File: src/rtl/alu_op_sequencer.sv
`default_nettype none
// ============================================================================
//  Module      : alu_op_sequencer
//  Description : Issues one operation to a registered ALU, waits out its
//                pipeline latency and returns result/flags over valid/ready.
//  Revision    : 1.0 - initial release
// ============================================================================
module alu_op_sequencer #(
    parameter int LENGTH      = 8,
    parameter int ALU_LATENCY = 2,
    parameter int CHECK_PARAM = 1
) (
    input  logic              clk,
    input  logic              rst_n,
    input  logic              req_valid,
    output logic              req_ready,
    input  logic [LENGTH-1:0] req_a,
    input  logic [LENGTH-1:0] req_b,
    input  logic [3:0]        req_op,
    output logic              rsp_valid,
    input  logic              rsp_ready,
    output logic [LENGTH-1:0] rsp_result,
    output logic              rsp_carry,
    output logic              rsp_overflow,
    output logic              rsp_zero,
    output logic              rsp_err,
    output logic              alu_en,
    output logic [LENGTH-1:0] alu_a,
    output logic [LENGTH-1:0] alu_b,
    output logic [3:0]        alu_ctrl,
    input  logic [LENGTH-1:0] alu_result,
    input  logic              alu_carry_f,
    input  logic              alu_overflow_f,
    input  logic              alu_zero_f
);

    localparam logic [1:0] c_idle          = 2'd0;
    localparam logic [1:0] c_exec          = 2'd1;
    localparam logic [1:0] c_capture       = 2'd2;
    localparam logic [1:0] c_resp          = 2'd3;
    localparam logic [1:0] c_latency       = ALU_LATENCY[1:0];
    localparam logic [3:0] c_last_legal_op = 4'd9;

    generate
        if ((CHECK_PARAM != 0) && ((LENGTH < 4) || (ALU_LATENCY > 2) || (ALU_LATENCY < 0))) begin : g_param_check
            $fatal(1, "alu_op_sequencer: LENGTH must be >= 4 and ALU_LATENCY in 0..2");
        end
    endgenerate

    logic [1:0]        r_state;
    logic [1:0]        w_next_state;
    logic [1:0]        r_cnt;
    logic [LENGTH-1:0] r_alu_a;
    logic [LENGTH-1:0] r_alu_b;
    logic [3:0]        r_alu_ctrl;
    logic [LENGTH-1:0] r_rsp_result;
    logic              r_rsp_carry;
    logic              r_rsp_overflow;
    logic              r_rsp_zero;
    logic              r_rsp_err;
    logic              w_illegal;

    assign w_illegal = (req_op > c_last_legal_op);

    always_ff @(posedge clk or negedge rst_n) begin
        if (!rst_n) begin
            r_state <= c_idle;
        end else begin
            r_state <= w_next_state;
        end
    end

    always_comb begin
        w_next_state = r_state;
        case (r_state)
            c_idle: begin
                if (req_valid) begin
                    if (w_illegal) begin
                        w_next_state = c_resp;
                    end else if (c_latency == 2'd0) begin
                        w_next_state = c_capture;
                    end else begin
                        w_next_state = c_exec;
                    end
                end
            end
            // Leave on the last enabled cycle so the ALU sees exactly ALU_LATENCY en cycles
            c_exec: begin
                if (r_cnt <= 2'd1) begin
                    w_next_state = c_capture;
                end
            end
            c_capture: w_next_state = c_resp;
            c_resp: begin
                if (rsp_ready) begin
                    w_next_state = c_idle;
                end
            end
            default: w_next_state = c_idle;
        endcase
    end

    always_ff @(posedge clk or negedge rst_n) begin
        if (!rst_n) begin
            r_cnt          <= 2'd0;
            r_alu_a        <= '0;
            r_alu_b        <= '0;
            r_alu_ctrl     <= 4'd0;
            r_rsp_result   <= '0;
            r_rsp_carry    <= 1'b0;
            r_rsp_overflow <= 1'b0;
            r_rsp_zero     <= 1'b0;
            r_rsp_err      <= 1'b0;
        end else begin
            case (r_state)
                c_idle: begin
                    if (req_valid) begin
                        if (w_illegal) begin
                            // Rejected opcodes never touch the ALU operand registers
                            r_rsp_result   <= '0;
                            r_rsp_carry    <= 1'b0;
                            r_rsp_overflow <= 1'b0;
                            r_rsp_zero     <= 1'b0;
                            r_rsp_err      <= 1'b1;
                        end else begin
                            r_alu_a    <= req_a;
                            r_alu_b    <= req_b;
                            r_alu_ctrl <= req_op;
                            r_cnt      <= c_latency;
                        end
                    end
                end
                c_exec: r_cnt <= r_cnt - 2'd1;
                c_capture: begin
                    r_rsp_result   <= alu_result;
                    r_rsp_carry    <= alu_carry_f;
                    r_rsp_overflow <= alu_overflow_f;
                    r_rsp_zero     <= alu_zero_f;
                    r_rsp_err      <= 1'b0;
                end
                default: ;
            endcase
        end
    end

    assign req_ready    = (r_state == c_idle);
    assign rsp_valid    = (r_state == c_resp);
    assign alu_en       = (r_state == c_exec);
    assign alu_a        = r_alu_a;
    assign alu_b        = r_alu_b;
    assign alu_ctrl     = r_alu_ctrl;
    assign rsp_result   = r_rsp_result;
    assign rsp_carry    = r_rsp_carry;
    assign rsp_overflow = r_rsp_overflow;
    assign rsp_zero     = r_rsp_zero;
    assign rsp_err      = r_rsp_err;

endmodule
`default_nettype wire

File: config.mk
export PLATFORM = asap7
export DESIGN_NAME = alu_op_sequencer
export DESIGN_NICKNAME = d
export VERILOG_FILES = /design/src/rtl/alu_op_sequencer.sv
export SDC_FILE = /design/constraint.sdc
export NUM_CORES = 1
export LEC_CHECK = 0
export BUFFER_PORTS_ARGS = -buffer_cell BUFx2_ASAP7_75t_R
export CAP_MARGIN = 5
export CORE_UTILIZATION = 40
export CORNER = BC
export DETAILED_ROUTE_END_ITERATION = 10
export PLACE_DENSITY_LB_ADDON = 0.15
export SETUP_SLACK_MARGIN = 20.0
export SLEW_MARGIN = 10
export SYNTH_ARGS = -nofsm -noshare
export SYNTH_HDL_FRONTEND = slang
export SYNTH_SLANG_ARGS = --single-unit
File: constraint.sdc
# times in ps, capacitances in fF
create_clock -name clk -period 310 [get_ports clk]
set_input_delay 62 -clock clk [delete_from_list [all_inputs] [get_ports clk]]
set_output_delay 62 -clock clk [all_outputs]
set_load 2 [all_outputs]
File: asap7_excerpts/config.mk
# From asap7/config.mk (excerpt)
# The design's config.mk overrides what is set with ?=.
export DONT_USE_CELLS          = *x1p*_ASAP7* *xp*_ASAP7*
export DONT_USE_CELLS          += SDF* ICG*
export IO_PLACER_H             ?= M4
export IO_PLACER_V             ?= M5
export MIN_ROUTING_LAYER       ?= M2
export MIN_CLK_ROUTING_LAYER   ?= M4
export MAX_ROUTING_LAYER       ?= M7
File: asap7_excerpts/tech.lef
# From asap7/lef/asap7_tech_1x_201209.lef (excerpt)
LAYER M2
  TYPE ROUTING ;
  DIRECTION HORIZONTAL ;
  WIDTH 0.018 ;
  PITCH 0.045 0.036 ;
END M2
LAYER M3
  TYPE ROUTING ;
  DIRECTION VERTICAL ;
  PITCH 0.036 ;
  WIDTH 0.018 ;
END M3
LAYER M4
  TYPE ROUTING ;
  DIRECTION HORIZONTAL ;
  PITCH 0.048 ;
  WIDTH 0.024 ;
END M4
LAYER M5
  TYPE ROUTING ;
  DIRECTION VERTICAL ;
  PITCH 0.048 ;
  WIDTH 0.024 ;
END M5
LAYER M6
  TYPE ROUTING ;
  DIRECTION HORIZONTAL ;
  PITCH 0.064 ;
  WIDTH 0.032 ;
END M6
LAYER M7
  TYPE ROUTING ;
  DIRECTION VERTICAL ;
  PITCH 0.064 ;
  WIDTH 0.032 ;
  TYPE ROUTING ;
  DIRECTION VERTICAL ;
END M7
# From asap7/lef/asap7sc7p5t_28_R_1x_220121a.lef (excerpt)
SITE asap7sc7p5t
  CLASS CORE ;
  SIZE 0.054 BY 0.270 ;
END asap7sc7p5t
File: asap7_excerpts/setRC.tcl
# From asap7/setRC.tcl (excerpt)
# kohm/um and fF/um, for estimates until the routed wires are extracted.
set_layer_rc -layer M2 -resistance 4.62311E-02 -capacitance 1.84542E-01
set_layer_rc -layer M3 -resistance 3.63251E-02 -capacitance 1.53955E-01
set_layer_rc -layer M4 -resistance 2.03083E-02 -capacitance 1.89434E-01
set_layer_rc -layer M5 -resistance 1.93005E-02 -capacitance 1.71593E-01
set_layer_rc -layer M6 -resistance 1.18619E-02 -capacitance 1.76146E-01
set_layer_rc -layer M7 -resistance 1.25311E-02 -capacitance 1.47030E-01
set_wire_rc -signal -resistance 3.23151E-02 -capacitance 1.73323E-01
set_wire_rc -clock -resistance 5.13971E-02 -capacitance 1.44549E-01
File: asap7_excerpts/cells.lib
/* Excerpt of the cell library that the flow read, with its values unchanged. It holds, for a
   selection of cell families, the type with the most instances after synthesis of the first run. It
   also covers part of the worst setup path after synthesis of the first run. Delay tables are given
   for some arcs of that path. All files have the units and conditions of the first. Other cells,
   attributes and tables are omitted. */
/* asap7/lib/NLDM/asap7sc7p5t_AO_RVT_FF_nldm_211120.lib.gz */
library (asap7sc7p5t_AO_RVT_FF_nldm_211120) {
  delay_model : table_lookup;
  capacitive_load_unit (1,ff);
  leakage_power_unit : "1pW";
  time_unit : "1ps";
  voltage_unit : "1V";
  nom_temperature : 0;
  nom_voltage : 0.77;
  operating_conditions (PVT_0P77V_0C) {
    process : 1;
    temperature : 0;
    voltage : 0.77;
  }
  cell (AOI21x1_ASAP7_75t_R) {
    area : 0.11664;
    leakage_power () {
      value : 80.7926;
    }
    pin (Y) {
      direction : output;
      function : "(!A1 * !B) + (!A2 * !B)";
      max_capacitance : 23.04;
    }
    pin (A1) {
      direction : input;
      capacitance : 1.23979;
    }
    pin (A2) {
      direction : input;
      capacitance : 1.08977;
    }
    pin (B) {
      direction : input;
      capacitance : 1.24162;
    }
  }
}
/* asap7/lib/NLDM/asap7sc7p5t_INVBUF_RVT_FF_nldm_220122.lib.gz */
library (asap7sc7p5t_INVBUF_RVT_FF_nldm_211120) {
  lu_table_template (delay_template_7x7_x1) {
    variable_1 : input_net_transition;
    variable_2 : total_output_net_capacitance;
  }
  cell (BUFx3_ASAP7_75t_R) {
    area : 0.08748;
    pin (Y) {
      direction : output;
      function : "A";
      max_capacitance : 92.16;
      timing () {
        related_pin : "A";
        timing_sense : positive_unate;
        timing_type : combinational;
        cell_fall (delay_template_7x7_x1) {
          index_1 ("5, 10, 20, 40, 80, 160, 320");
          index_2 ("1.44, 2.88, 5.76, 11.52, 23.04, 46.08, 92.16");
          values ( \
            "12.1753, 13.7857, 16.5021, 21.2998, 30.376, 48.2728, 83.9723", \
            "13.7892, 15.4008, 18.1104, 22.91, 31.9999, 49.9048, 85.5989", \
            "16.8735, 18.4813, 21.196, 26.0084, 35.091, 52.977, 88.6855", \
            "21.4569, 23.1935, 26.0286, 30.9357, 40.0614, 57.9568, 93.6266", \
            "27.9178, 29.7985, 32.795, 37.8172, 47.0131, 64.9496, 100.498", \
            "36.7644, 38.8452, 42.1467, 47.4446, 56.6964, 74.5096, 110.114", \
            "49.6091, 51.953, 55.6697, 61.3955, 71.0156, 88.8578, 124.479" \
          );
        }
      }
    }
    pin (A) {
      direction : input;
      capacitance : 0.693513;
    }
  }
  cell (INVx1_ASAP7_75t_R) {
    area : 0.04374;
    leakage_power () {
      value : 32.6162;
    }
    pin (Y) {
      direction : output;
      function : "!A";
      max_capacitance : 46.08;
    }
    pin (A) {
      direction : input;
      capacitance : 0.683716;
    }
  }
}
/* asap7/lib/NLDM/asap7sc7p5t_SEQ_RVT_FF_nldm_220123.lib */
library (asap7sc7p5t_SEQ_RVT_FF_nldm_220123) {
  lu_table_template (delay_template_7x7) {
    variable_1 : input_net_transition;
    variable_2 : total_output_net_capacitance;
  }
  cell (DFFASRHQNx1_ASAP7_75t_R) {
    area : 0.37908;
    leakage_power () {
      value : 190.671;
    }
    pin (QN) {
      direction : output;
      function : "IQN";
      max_capacitance : 46.08;
      timing () {
        related_pin : "CLK";
        timing_sense : non_unate;
        timing_type : rising_edge;
        cell_fall (delay_template_7x7) {
          index_1 ("5, 10, 20, 40, 80, 160, 320");
          index_2 ("0.72, 1.44, 2.88, 5.76, 11.52, 23.04, 46.08");
          values ( \
            "36.5224, 40.4407, 46.7566, 56.3899, 71.9257, 99.6584, 153.253", \
            "38.0546, 41.9779, 48.2945, 57.9249, 73.4601, 101.169, 154.744", \
            "40.8568, 44.7739, 51.0991, 60.73, 76.2625, 103.966, 157.508", \
            "45.0069, 48.9207, 55.2367, 64.8754, 80.4174, 108.155, 161.747", \
            "50.5199, 54.4289, 60.7485, 70.3828, 85.9414, 113.695, 167.257", \
            "57.7569, 61.6462, 67.9493, 77.5765, 93.1119, 120.851, 174.49", \
            "66.8251, 70.6945, 76.9778, 86.5942, 102.135, 129.85, 183.41" \
          );
        }
      }
    }
    pin (CLK) {
      direction : input;
      capacitance : 0.503152;
    }
    pin (D) {
      direction : input;
      capacitance : 0.623429;
    }
    pin (RESETN) {
      direction : input;
      capacitance : 0.802909;
    }
    pin (SETN) {
      direction : input;
      capacitance : 1.16446;
    }
    ff (IQN,IQNN) {
      clear : "!SETN";
      clocked_on : "CLK";
      next_state : "!D";
      preset : "!RESETN";
    }
  }
}
# Word-level counts from Yosys, hierarchy flattened
# Cells that the tools add are included.
totals:
  register_bits: 36
  latchBits: 0
  ramBits: 0
  rom_bits: 0
  input_bits: 35
  output_inout_bits: 35
  elab_cells: 48
  n_memories: 0
classes:
  addsub: 1
  multipliers: 0
  div_mod_pow: 0
  order_cmp: 2
  eq_ne: 8
  n_shift: 0
  n_mux: 19
  n_bitwise: 1
  reduce_logical: 7
op_table:
  columns: ["operator", "n"]
  rows:
  - ["two-way mux 8 bit", 2]
  - ["case mux 8 bit (2 select lines)", 1]
  - ["two-way mux 2 bit", 6]
  - ["AND reduction 3 bit", 4]
  - ["case mux 1 bit (2 select lines)", 4]
  - ["case mux 2 bit (4 select lines)", 1]
  - ["inequality test 2 x 1 -> 1 bit, second input constant", 3]
  - ["equality test 2 bit, second input constant", 2]
  - ["> comparator 4 bit, second input constant", 1]
  - ["two-way mux 1 bit", 4]
  - ["inequality test 2 bit, second input constant", 2]
  - ["case mux 2 bit (2 select lines)", 1]
  - ["nonzero test 2 bit", 2]
  - ["equality test 2 x 1 -> 1 bit, second input constant", 1]
  - ["<= comparator 2 x 1 -> 1 bit, second input constant", 1]
  - ["logical NOT 2 bit", 1]
  - ["subtractor 2 x 1 -> 2 bit, second input constant", 1]
  - ["inverter 1 bit", 1]

# Depth between registers and ports, before layout
# Gate-level depths: netlist of the first run.
logic_depth:
  ltp_word: 4
  depth_mapped: 5
  mapped_depth_nobuf: 3

# Least setup slack after synthesis of the first run
# Ideal clock, no wire load.
synth_timing:
  path_kind: "reg2out"
  startpoint: "register r_state[0]"
  endpoint: "output req_ready"
  arrival_ps: 115.1
  t_required_ps: 248.0
  path_slack_ps: 132.9
  stages_incl_launch_ff: 4
  path_buffers: 2
  path_cell_list: "DFFASRHQNx1 -> BUFx3 -> BUFx2 -> AND2x2"
synth_via:
  elab_chain_cells: 1
synth_lines:
  columns: ["element", "line", "source"]
  rows:
  - ["from (decl)", "50", "logic [1:0] r_state;"]
  - ["from (signal assigned)", "67", "r_state <= c_idle;"]
  - ["from (signal assigned)", "69", "r_state <= w_next_state;"]
  - ["logical NOT 2 bit", "146", "assign req_ready = (r_state == c_idle);"]
  - ["to (decl)", "16", "output logic req_ready,"]
# No other way between the ends.

# Final worst setup path of the first run
layout_timing:
  startpoint: "register r_state[0]"
  endpoint: "output alu_en"
layout_via:
  elab_chain_cells: 1
layout_lines:
  columns: ["element", "line", "source"]
  rows:
  - ["equality test 2 x 1 -> 1 bit", "148", "assign alu_en = (r_state == c_exec);"]
  - ["to (decl)", "27", "output logic alu_en,"]
# No other way between the ends.

# The excerpt's cells in the synthesized netlist of the first run
synth_cells_by_type:
  columns: ["cell", "n", "total_area_um2"]
  rows:
  - ["DFFASRHQNx1", 36, 13.647]
  - ["INVx1", 34, 1.487]
  - ["AOI21x1", 20, 2.333]
  - ["BUFx3", 3, 0.262]
  - ["types not in the excerpt (20)", 65, 7.203]
  - ["all cells", 158, 24.932]

# Cell delays on the worst setup path before layout of the first run
# Ideal clock, no wire load.
synth_path_start:
  path_kind: "reg2out"
  launch_clock_arrival_ps: 0.0
synth_path_arcs:
  columns: ["cell", "pins", "edges", "in_slew_ps", "load_fF", "cell_delay_ps", "out_arrival_ps"]
  rows:
  - ["DFFASRHQNx1", "CLK->QN", "rise->fall", 0.0, 3.76, 48.2, 48.2]
  - ["BUFx3", "A->Y", "fall->fall", 31.0, 7.59, 25.4, 73.6]
  - ["BUFx2", "A->Y", "fall->fall", 16.3, 5.64, 22.9, 96.4]
  - ["AND2x2", "B->Y", "fall->fall", 17.1, 2.00, 18.7, 115.1]
synth_path_end:
  arrival_ps: 115.1
  t_required_ps: 248.0
  path_slack_ps: 132.9

==> results of run 1 <==
## path summary, 6_finish.rpt
path | to | depth (start not counted) | slack (ps) | start
max | alu_en | 4 | 83 | r_state[0]
min | r_state[1] | 2 | 28 | rsp_ready
max reg2reg | alu_a[6] | 3 | 119 | r_state[1]
min reg2reg | rsp_err | 1 | 40 | rsp_err
max in group asynchronous | alu_ctrl[1] | 1 | 245 | rst_n
min in group asynchronous | rsp_result[3] | 1 | 41 | rst_n
## worst max-delay path, stage by stage (launching register included)
cell and delay, ps:
DFFASRHQNx1 42, BUFx3 28, INVx1 22, AND2x2 20
BUFx2 15
## cell type report
class	count	area (um^2)
Clock buffer	7	0.671
Multi-Input combinational cell	75	8.40
Inverter	35	1.56
Fill cell	348	26.5
Timing Repair Buffer	71	5.21
Tie cell	36	1.57
Tap cell	56	1.63
Sequential cell	36	13.6
## power groups by stage
stage          clock network [mW]  logic [mW]  registers (mW)
2_1_floorplan                   0       0.338           0.365
3_3_place_gp                    0       0.439           0.376
3_5_place_dp                    0       0.440           0.376
4_1_cts                     0.105       0.441           0.370
5_1_grt                     0.110       0.459           0.376
6_report                    0.103       0.436           0.369
## sequential cells by signal (all words and copies together) (netlist names)
name / count
r_state: 2
rsp_zero: 1
alu_a: 8
r_cnt: 2
rsp_err: 1
rsp_overflow: 1
rsp_carry: 1
rsp_result: 8
alu_b: 8
alu_ctrl: 4
## placed cells by master (no fill, tap or decap), drive strengths merged, types with 3 or more instances in the layout
master / n
AND2: 3
AO21: 21
AO32: 12
AOI21: 20
AOI211: 3
BUF: 78
DFFASRHQN: 36
INV: 35
NOR2: 4
TIEHI: 36
## routing by layer
metal | up-vias | share of wire (%) | wire length, um
M7 | - | 0 | 0
M6 | 0 | 0 | 0
M5 | 0 | 8.0 | 39
M4 | 52 | 11 | 52
M3 | 121 | 45 | 216
M2 | 995 | 36 | 176
M1 | 689 | - | -
## per-stage QoR
stage | cells | util (%) | hold WS, ps
2_1_floorplan | 193 | - | 38.5
3_3_place_gp | 309 | 54.1 | 40.0
3_5_place_dp | 309 | 54.1 | 40.7
4_1_cts | 316 | 55.2 | 27.4
5_1_grt | 316 | 55.2 | 26.1
6_report | 316 | 55.2 | 28.5
## cells by family (layout without fill, tap and decap cells)
family                 after synthesis  count (layout)  synth area share, %
AO/OA/AOI/OAI                       63              63                 28.8
flip-flops                          36              36                 54.7
AND/OR/NAND/NOR                     12              12                 4.91
buffers and inverters               46             113                 11.4
other                                1              36                0.175
==> impl_metrics.py, run 1 <==
metrics = {
    "timing": {
        "setup_ws_ps": 82.5,
        "rsz0062_at_grt": "false",
        "fin_crit_sh_pct": 73.4,
        "period_needed_ps": 227,
        "finalHoldViolCount": 0,
        "relSlewSlack_pct": 64.2,
        "worst_pin_slew_ps": 115,
        "report.final.slew_viol_count": 0,
        "fin_worst_skew_ps": 3.53,
        "setup_violations": 0,
        "fmax_ghz": 4.40,
        "tns_ps": 0,
    },
    "yosys": {
        "syn_inst": 158,
        "synth.distinct_cells": 24,
        "synth_area_um2": 24.9,
        "ys.flop_type": "DFFASRHQNx1",
        "synth-async-reset-ratio_pct": 100,
        "synth_area_leaders": "DFFASRHQNx1 55%, AOI21x1 9.4%, INVx1 6.0%, AO21x1 5.3%, AO32x2 5.3%",
        "yosys-top-cells-count": "36 x DFFASRHQNx1, 34 x INVx1, 20 x AOI21x1",
        "seq_area_frac_synth_pct": 54.7,
        "postSynthAreaPerCell_um2": 0.158,
        "yosys.cell_count.top_type": "DFFASRHQNx1",
        "yosys.area.top_type_share_pct": 54.7,
        "yosys_warnings": 1,
        "synth_top_area_cell": "DFFASRHQNx1",
        "ys_ff_latch": 36,
    },
    "clock_network": {
        "htreeDepth": 2,
        "path_clk_slew_ps": 24,
        "clkLatencyLatePin_ps": 38,
        "cts-buffers-inserted": 5,
        "hold_buffers": 0,
        "clock-sinks": 36,
        "cts_tree": "built",
        "ctsResizeCount": 0,
        "cts-root-buf": "BUFx2",
        "clk_path_buf_depth": 2,
        "post-cts-setup-buffers": 0,
    },
    "grt": {
        "m4_usage_pct": 3.51,
        "use_m2_pct": 13.3,
        "grt_pass1_vias": 1772,
        "grt_pass1_wl_um": 788,
        "grt_usage_pct": 6.23,
        "m3_usage_pct": 10.7,
        "grt_max_degree": 37,
        "top_usage_layer": "M2",
        "grt.overflow.total": 0,
    },
    "placed_design": {
        "portBuffers": 69,
        "gp_congestion": 0.530,
        "hpwl_um": 355,
        "dpl_cell_area_um2": 32.0,
        "pre_cts_slack_ps": 113,
    },
    "power_and_ir_drop": {
        "power_density_nw_per_um2": 27800,
        "p_seq_share_pct": 40.6,
        "internal_power_mw": 0.569,
        "power.leakage_nw": 12.4,
        "pwr-share-comb_pct": 48.0,
        "finalPower_mw": 0.909,
        "sw_frac_of_total_pct": 37.4,
        "peakVddDrop_uv": 4450,
        "clockPowerShare_pct": 11.3,
        "power_switching_mw": 0.340,
    },
    "critical_path": {
        "startpoint_type": "flip-flop",
        "cp_data_arrival_time_ps": 165,
        "cp_max_fo": 22,
        "end_kind": "output pin",
        "worst_ep_required_time_ps": 248,
        "path_class": "reg2out",
    },
    "final_layout": {
        "stdcell_area_um2": 32.7,
        "antenna_cells": 0,
        "areaGrowthSynthToFinish_pct": 31.1,
        "drive_gt1_share_pct": 39.2,
        "final_net_count": 295,
    },
    "routing": {
        "drt-wirelength-per-cell_um": 1.53,
        "drtAntennaViolNets": 0,
        "wl_um": 485,
        "drtPass1Iterations": 2,
        "drc": 0,
        "drtIter0Drc": 33,
        "vias": 1857,
        "via_per_inst": 5.88,
    },
    "floorplanning": {
        "rows": 28,
        "io_pins": 70,
        "core_um2": 59.2,
        "die-width_um": 9.89,
        "design.die.area_um2": 97.9,
        "dieHeight_um": 9.89,
        "initial_core_util_pct": 42.1,
    },
    "hold_path": {
        "holdCritPathClass": "in2reg",
    },
    "run": {
        "max_cap_violations": 0,
    },
    "outcome": {
        "status": "completed",
    },
}
(Power assumes the default switching activity.)
==> inputs of run 2 (changes only) <==
- clock period: 310 -> 190 ps (I/O delays scaled with it)
==> impl_metrics.py, run 2 (same netlist as run 1, synthesis figures left out) <==
metrics = {
    "power_and_ir_drop": {
        "finalPower_mw": 1.58,
        "peakVddDrop_uv": 7170,
        "power.leakage_nw": 13.9,
        "power_density_nw_per_um2": 46200,
    },
    "timing": {
        "fmax_ghz": 5.52,
        "report.final.slew_viol_count": 0,
        "worst_pin_slew_ps": 118,
        "rsz0062_at_grt": "true",
        "fin_crit_sh_pct": 95.4,
        "finalHoldViolCount": 0,
        "relSlewSlack_pct": 63.2,
        "tns_ps": 0,
        "fin_worst_skew_ps": 3.27,
        "period_needed_ps": 181,
        "whs_ps": 6.02,
        "setup_violations": 0,
    },
    "clock_network": {
        "cts-buffers-inserted": 5,
        "cts_tree": "built",
        "htreeDepth": 2,
        "clkLatencyLatePin_ps": 37,
        "cts-root-buf": "BUFx2",
        "clk_path_buf_depth": 2,
        "path_clk_slew_ps": 24,
        "clock-sinks": 36,
    },
    "routing": {
        "drtIter0Drc": 36,
        "drc": 0,
        "drt-wirelength-per-cell_um": 1.56,
        "drt-m2-wl_um": 188,
        "drtAntennaViolNets": 0,
        "wl_um": 516,
        "drtPass1Iterations": 3,
        "dr.max_layer_used": "M5",
        "wl_m3_um": 231,
        "via_per_inst": 5.61,
        "vias": 1852,
        "m4_length_um": 60,
    },
    "floorplanning": {
        "io_pins": 70,
        "design.die.area_um2": 97.9,
        "rows": 28,
        "dieHeight_um": 9.89,
        "initial_core_util_pct": 42.1,
        "die-width_um": 9.89,
        "core_um2": 59.2,
    },
    "critical_path": {
        "cp_max_fo": 3,
        "path_class": "reg2out",
        "cpMaxStageDelayCell": "DFFASRHQNx1",
        "path_delay_family": "flip-flops",
        "crit_cells": 4,
        "crit_buf_inv": 3,
        "cp_data_arrival_time_ps": 143,
        "r2r.worst_path.cells": 5,
        "end_kind": "output pin",
        "max_stage_delay_ps": 53,
        "crit_path_cell_trace": "BUFx3, INVx3, AND2x4, BUFx6f",
        "worst_ep_required_time_ps": 152,
        "startpoint_type": "flip-flop",
    },
    "final_layout": {
        "num-fill-cells": 348,
        "final_cell_mix": "74 x BUFx2, 36 x DFFASRHQNx1, 36 x TIEHIx1",
        "final_common_cell": "BUFx2",
        "areaGrowthSynthToFinish_pct": 37.5,
        "final_net_count": 308,
        "drive_gt1_share_pct": 42.7,
        "antenna_cells": 0,
    },
    "grt": {
        "grt.overflow.total": 0,
        "grt_pass1_wl_um": 849,
        "grt_pass1_vias": 1873,
        "grt_usage_pct": 6.77,
        "grt_max_degree": 37,
    },
    "hold_path": {
        "hold-path-cell-count": 2,
        "holdCritPathClass": "in2reg",
    },
    "run": {
        "max_cap_violations": 0,
    },
    "placed_design": {
        "hpwl_um": 366,
        "portBuffers": 69,
        "gp_congestion": 0.537,
    },
    "outcome": {
        "status": "completed",
    },
}
[run 2: power breakdown]
group	total, mW	switching, mW	internal [mW]
Sequential	0.604	0.109	0.495
Combinational	0.816	0.385	0.431
Clock	0.163	0.0904	0.0723
Total	1.58	0.584	0.999
[run 2: final timing paths]
check,from,slack [ps],end
max,r_state[0],9,alu_en
min,rsp_ready,6,r_state[1]
max reg2reg,r_state[0],24,alu_b[3]
min reg2reg,rsp_err,40,rsp_err
max in group asynchronous,rst_n,149,rsp_overflow
min in group asynchronous,rst_n,15,rsp_result[3]
[run 2: worst reg2reg max path, stage by stage (launching register included)]
cell and delay, ps:
DFFASRHQNx1 53, BUFx3 20, BUFx3 13, AND3x4 22, AND2x6 24, AO21x2 21
[run 2: layout make-up]
cell class | instances | area, um^2 | share of cell area [%]
Clock buffer | 8 | 0.685 | 2.00
Inverter | 35 | 1.59 | 4.64
Sequential cell | 36 | 13.6 | 39.8
Tap cell | 56 | 1.63 | 4.76
Multi-Input combinational cell | 75 | 8.49 | 24.8
Timing Repair Buffer | 84 | 6.66 | 19.4
Tie cell | 36 | 1.57 | 4.59
[run 2: through the flow]
stage / area (um^2) / std cells / worst slack (ps) / util, %
2_1_floorplan: 26.5 / 193 / 36.9 / -
3_3_place_gp: 32.3 / 311 / 28.2 / 54.5
3_5_place_dp: 32.3 / 311 / 26.6 / 54.5
4_1_cts: 34.0 / 329 / 9.96 / 57.5
5_1_grt: 34.3 / 330 / 2.30 / 57.9
6_report: 34.3 / 330 / 8.74 / 57.9
[run 2: per-layer routing]
| layer | global-route usage, % | vias to the layer above |
|---|---|---|
| M4 | 3.84 | 47 |
| M5 | 3.23 | 0 |
| M6 | 0 | 0 |
| M7 | 0 | - |
| M1 | - | 716 |
| M3 | 12.3 | 115 |
| M2 | 14.2 | 974 |
[run 2: what timing repair did]
action                                  4_1_cts  5_1_grt
gates resized for setup                      11        2
setup buffers                                 9        1
endpoints found under the setup margin        3       23
gates cloned                                  1        0
hold buffers                                  0        0
pin swaps                                     0        1
==> inputs of run 3 (changes only) <==
- SETUP_SLACK_MARGIN: 20.0 -> 40.0
==> impl_metrics.py, run 3 (same netlist as run 1, synthesis figures left out) <==
metrics = {
    "timing": {
        "report.final.slew_viol_count": 0,
        "finalHoldViolCount": 0,
        "fin_worst_skew_ps": 3.42,
        "worst_pin_slew_ps": 122,
        "tns_ps": 0,
        "fin_crit_sh_pct": 94.5,
        "period_needed_ps": 180,
        "whs_ps": 4.47,
        "setup_violations": 0,
        "relSlewSlack_pct": 61.9,
        "rsz0062_at_grt": "true",
        "fmax_ghz": 5.57,
    },
    "routing": {
        "drt-m2-wl_um": 212,
        "vias": 2096,
        "drtPass1Iterations": 4,
        "wl_um": 584,
        "wl_m3_um": 266,
        "dr.max_layer_used": "M5",
        "m4_length_um": 66,
        "drtAntennaViolNets": 0,
        "drtIter0Drc": 48,
        "drc": 0,
        "via_per_inst": 5.74,
        "drt-wirelength-per-cell_um": 1.60,
    },
    "floorplanning": {
        "dieHeight_um": 9.89,
        "rows": 28,
        "core_um2": 59.2,
        "design.die.area_um2": 97.9,
        "io_pins": 70,
        "die-width_um": 9.89,
        "initial_core_util_pct": 42.1,
    },
    "final_layout": {
        "final_cell_mix": "58 x BUFx3, 50 x BUFx2, 36 x DFFASRHQNx1, 36 x TIEHIx1, 33 x INVx1",
        "final_common_cell": "BUFx3",
        "areaGrowthSynthToFinish_pct": 55.7,
        "antenna_cells": 0,
        "drive_gt1_share_pct": 49.2,
        "final_net_count": 343,
    },
    "clock_network": {
        "htreeDepth": 2,
        "clk_path_buf_depth": 2,
        "cts-buffers-inserted": 5,
        "path_clk_slew_ps": 24,
        "clkLatencyLatePin_ps": 38,
        "hold_buffers": 0,
        "clock-sinks": 36,
        "cts-root-buf": "BUFx2",
        "cts_tree": "built",
    },
    "placed_design": {
        "portBuffers": 69,
        "gp_congestion": 0.536,
        "hpwl_um": 374,
    },
    "critical_path": {
        "end_kind": "output pin",
        "r2r_slack_ps": 11,
        "startpoint_type": "flip-flop",
        "worst_ep_required_time_ps": 152,
        "cp_data_arrival_time_ps": 142,
        "path_class": "reg2out",
        "cp_max_fo": 3,
    },
    "outcome": {
        "status": "completed",
    },
    "power_and_ir_drop": {
        "power_density_nw_per_um2": 48800,
        "peakVddDrop_uv": 9030,
        "power.leakage_nw": 18.4,
    },
    "grt": {
        "grt_usage_pct": 7.34,
        "grt.overflow.total": 0,
        "grt_pass1_vias": 2099,
        "grt_pass1_wl_um": 924,
        "grt_max_degree": 37,
    },
    "run": {
        "max_cap_violations": 0,
    },
    "hold_path": {
        "holdCritPathClass": "in2reg",
    },
}
## run 3: cell types whose count changed in the layout (fill, tap and decap cells not counted)
cell,previous run,this run
AND3x4,1,2
AND2x4,1,4
BUFx12,0,2
BUFx2,74,50
NOR2x1,4,3
BUFx3,14,58
NOR2x2,0,1
BUFx6f,2,10
OAI21x1,2,3
## run 3: repair_timing
item / in CTS / in global routing
pin swaps: 6 / 1
endpoints found under the setup margin: 36 / 46
resized for setup: 22 / 30
setup buffers: 27 / 10
gates cloned: 5 / 2
## run 3: final timing paths
check	from	to	depth (start not counted)
min	rsp_ready	r_state[1]	2
max reg2reg	r_state[0]	alu_a[2]	7
max	r_state[0]	alu_en	4
max in group asynchronous	rst_n	alu_b[6]	1
min reg2reg	rsp_overflow	rsp_overflow	2
min in group asynchronous	rst_n	rsp_result[1]	1
## run 3: layer usage
layer / vias up / global-route usage [%]
M1: 793 / -
M2: 1106 / 15.2
M3: 152 / 13.8
M4: 45 / 3.84
M5: 0 / 3.53
M6: 0 / 0
M7: - / 0
## run 3: cell type report
type	instances	area (um^2)
Fill cell	344	20.4
Sequential cell	36	13.6
Timing Repair Buffer	114	10.1
Multi-Input combinational cell	80	9.30
Tap cell	56	1.63
Inverter	35	1.59
Tie cell	36	1.57
Clock buffer	8	1.01
## run 3: per-stage QoR
step	util, %	power, mW	instances	worst slack, ps	area, um^2
final	65.6	1.90	365	10.5	38.8
after global placement	54.7	1.34	313	32.9	32.4
after floorplan	-	1.15	193	41.0	26.5
after global routing	65.6	1.96	365	6.18	38.8
after detailed placement	54.7	1.35	313	32.2	32.4
after CTS	62.5	1.78	353	10.9	37.0
## run 3: where the power goes
group | switching [mW] | total, mW | leakage [nW] | internal (mW)
Combinational | 0.465 | 1.09 | 13.4 | 0.625
Sequential | 0.0848 | 0.580 | 4.17 | 0.495
Clock | 0.0963 | 0.226 | 0.826 | 0.130
## run 3: critical path: stages, from the launching register on
cell	delay, ps
DFFASRHQNx1	52
BUFx3	20
INVx3	6
AND2x4	13
BUFx6f	11
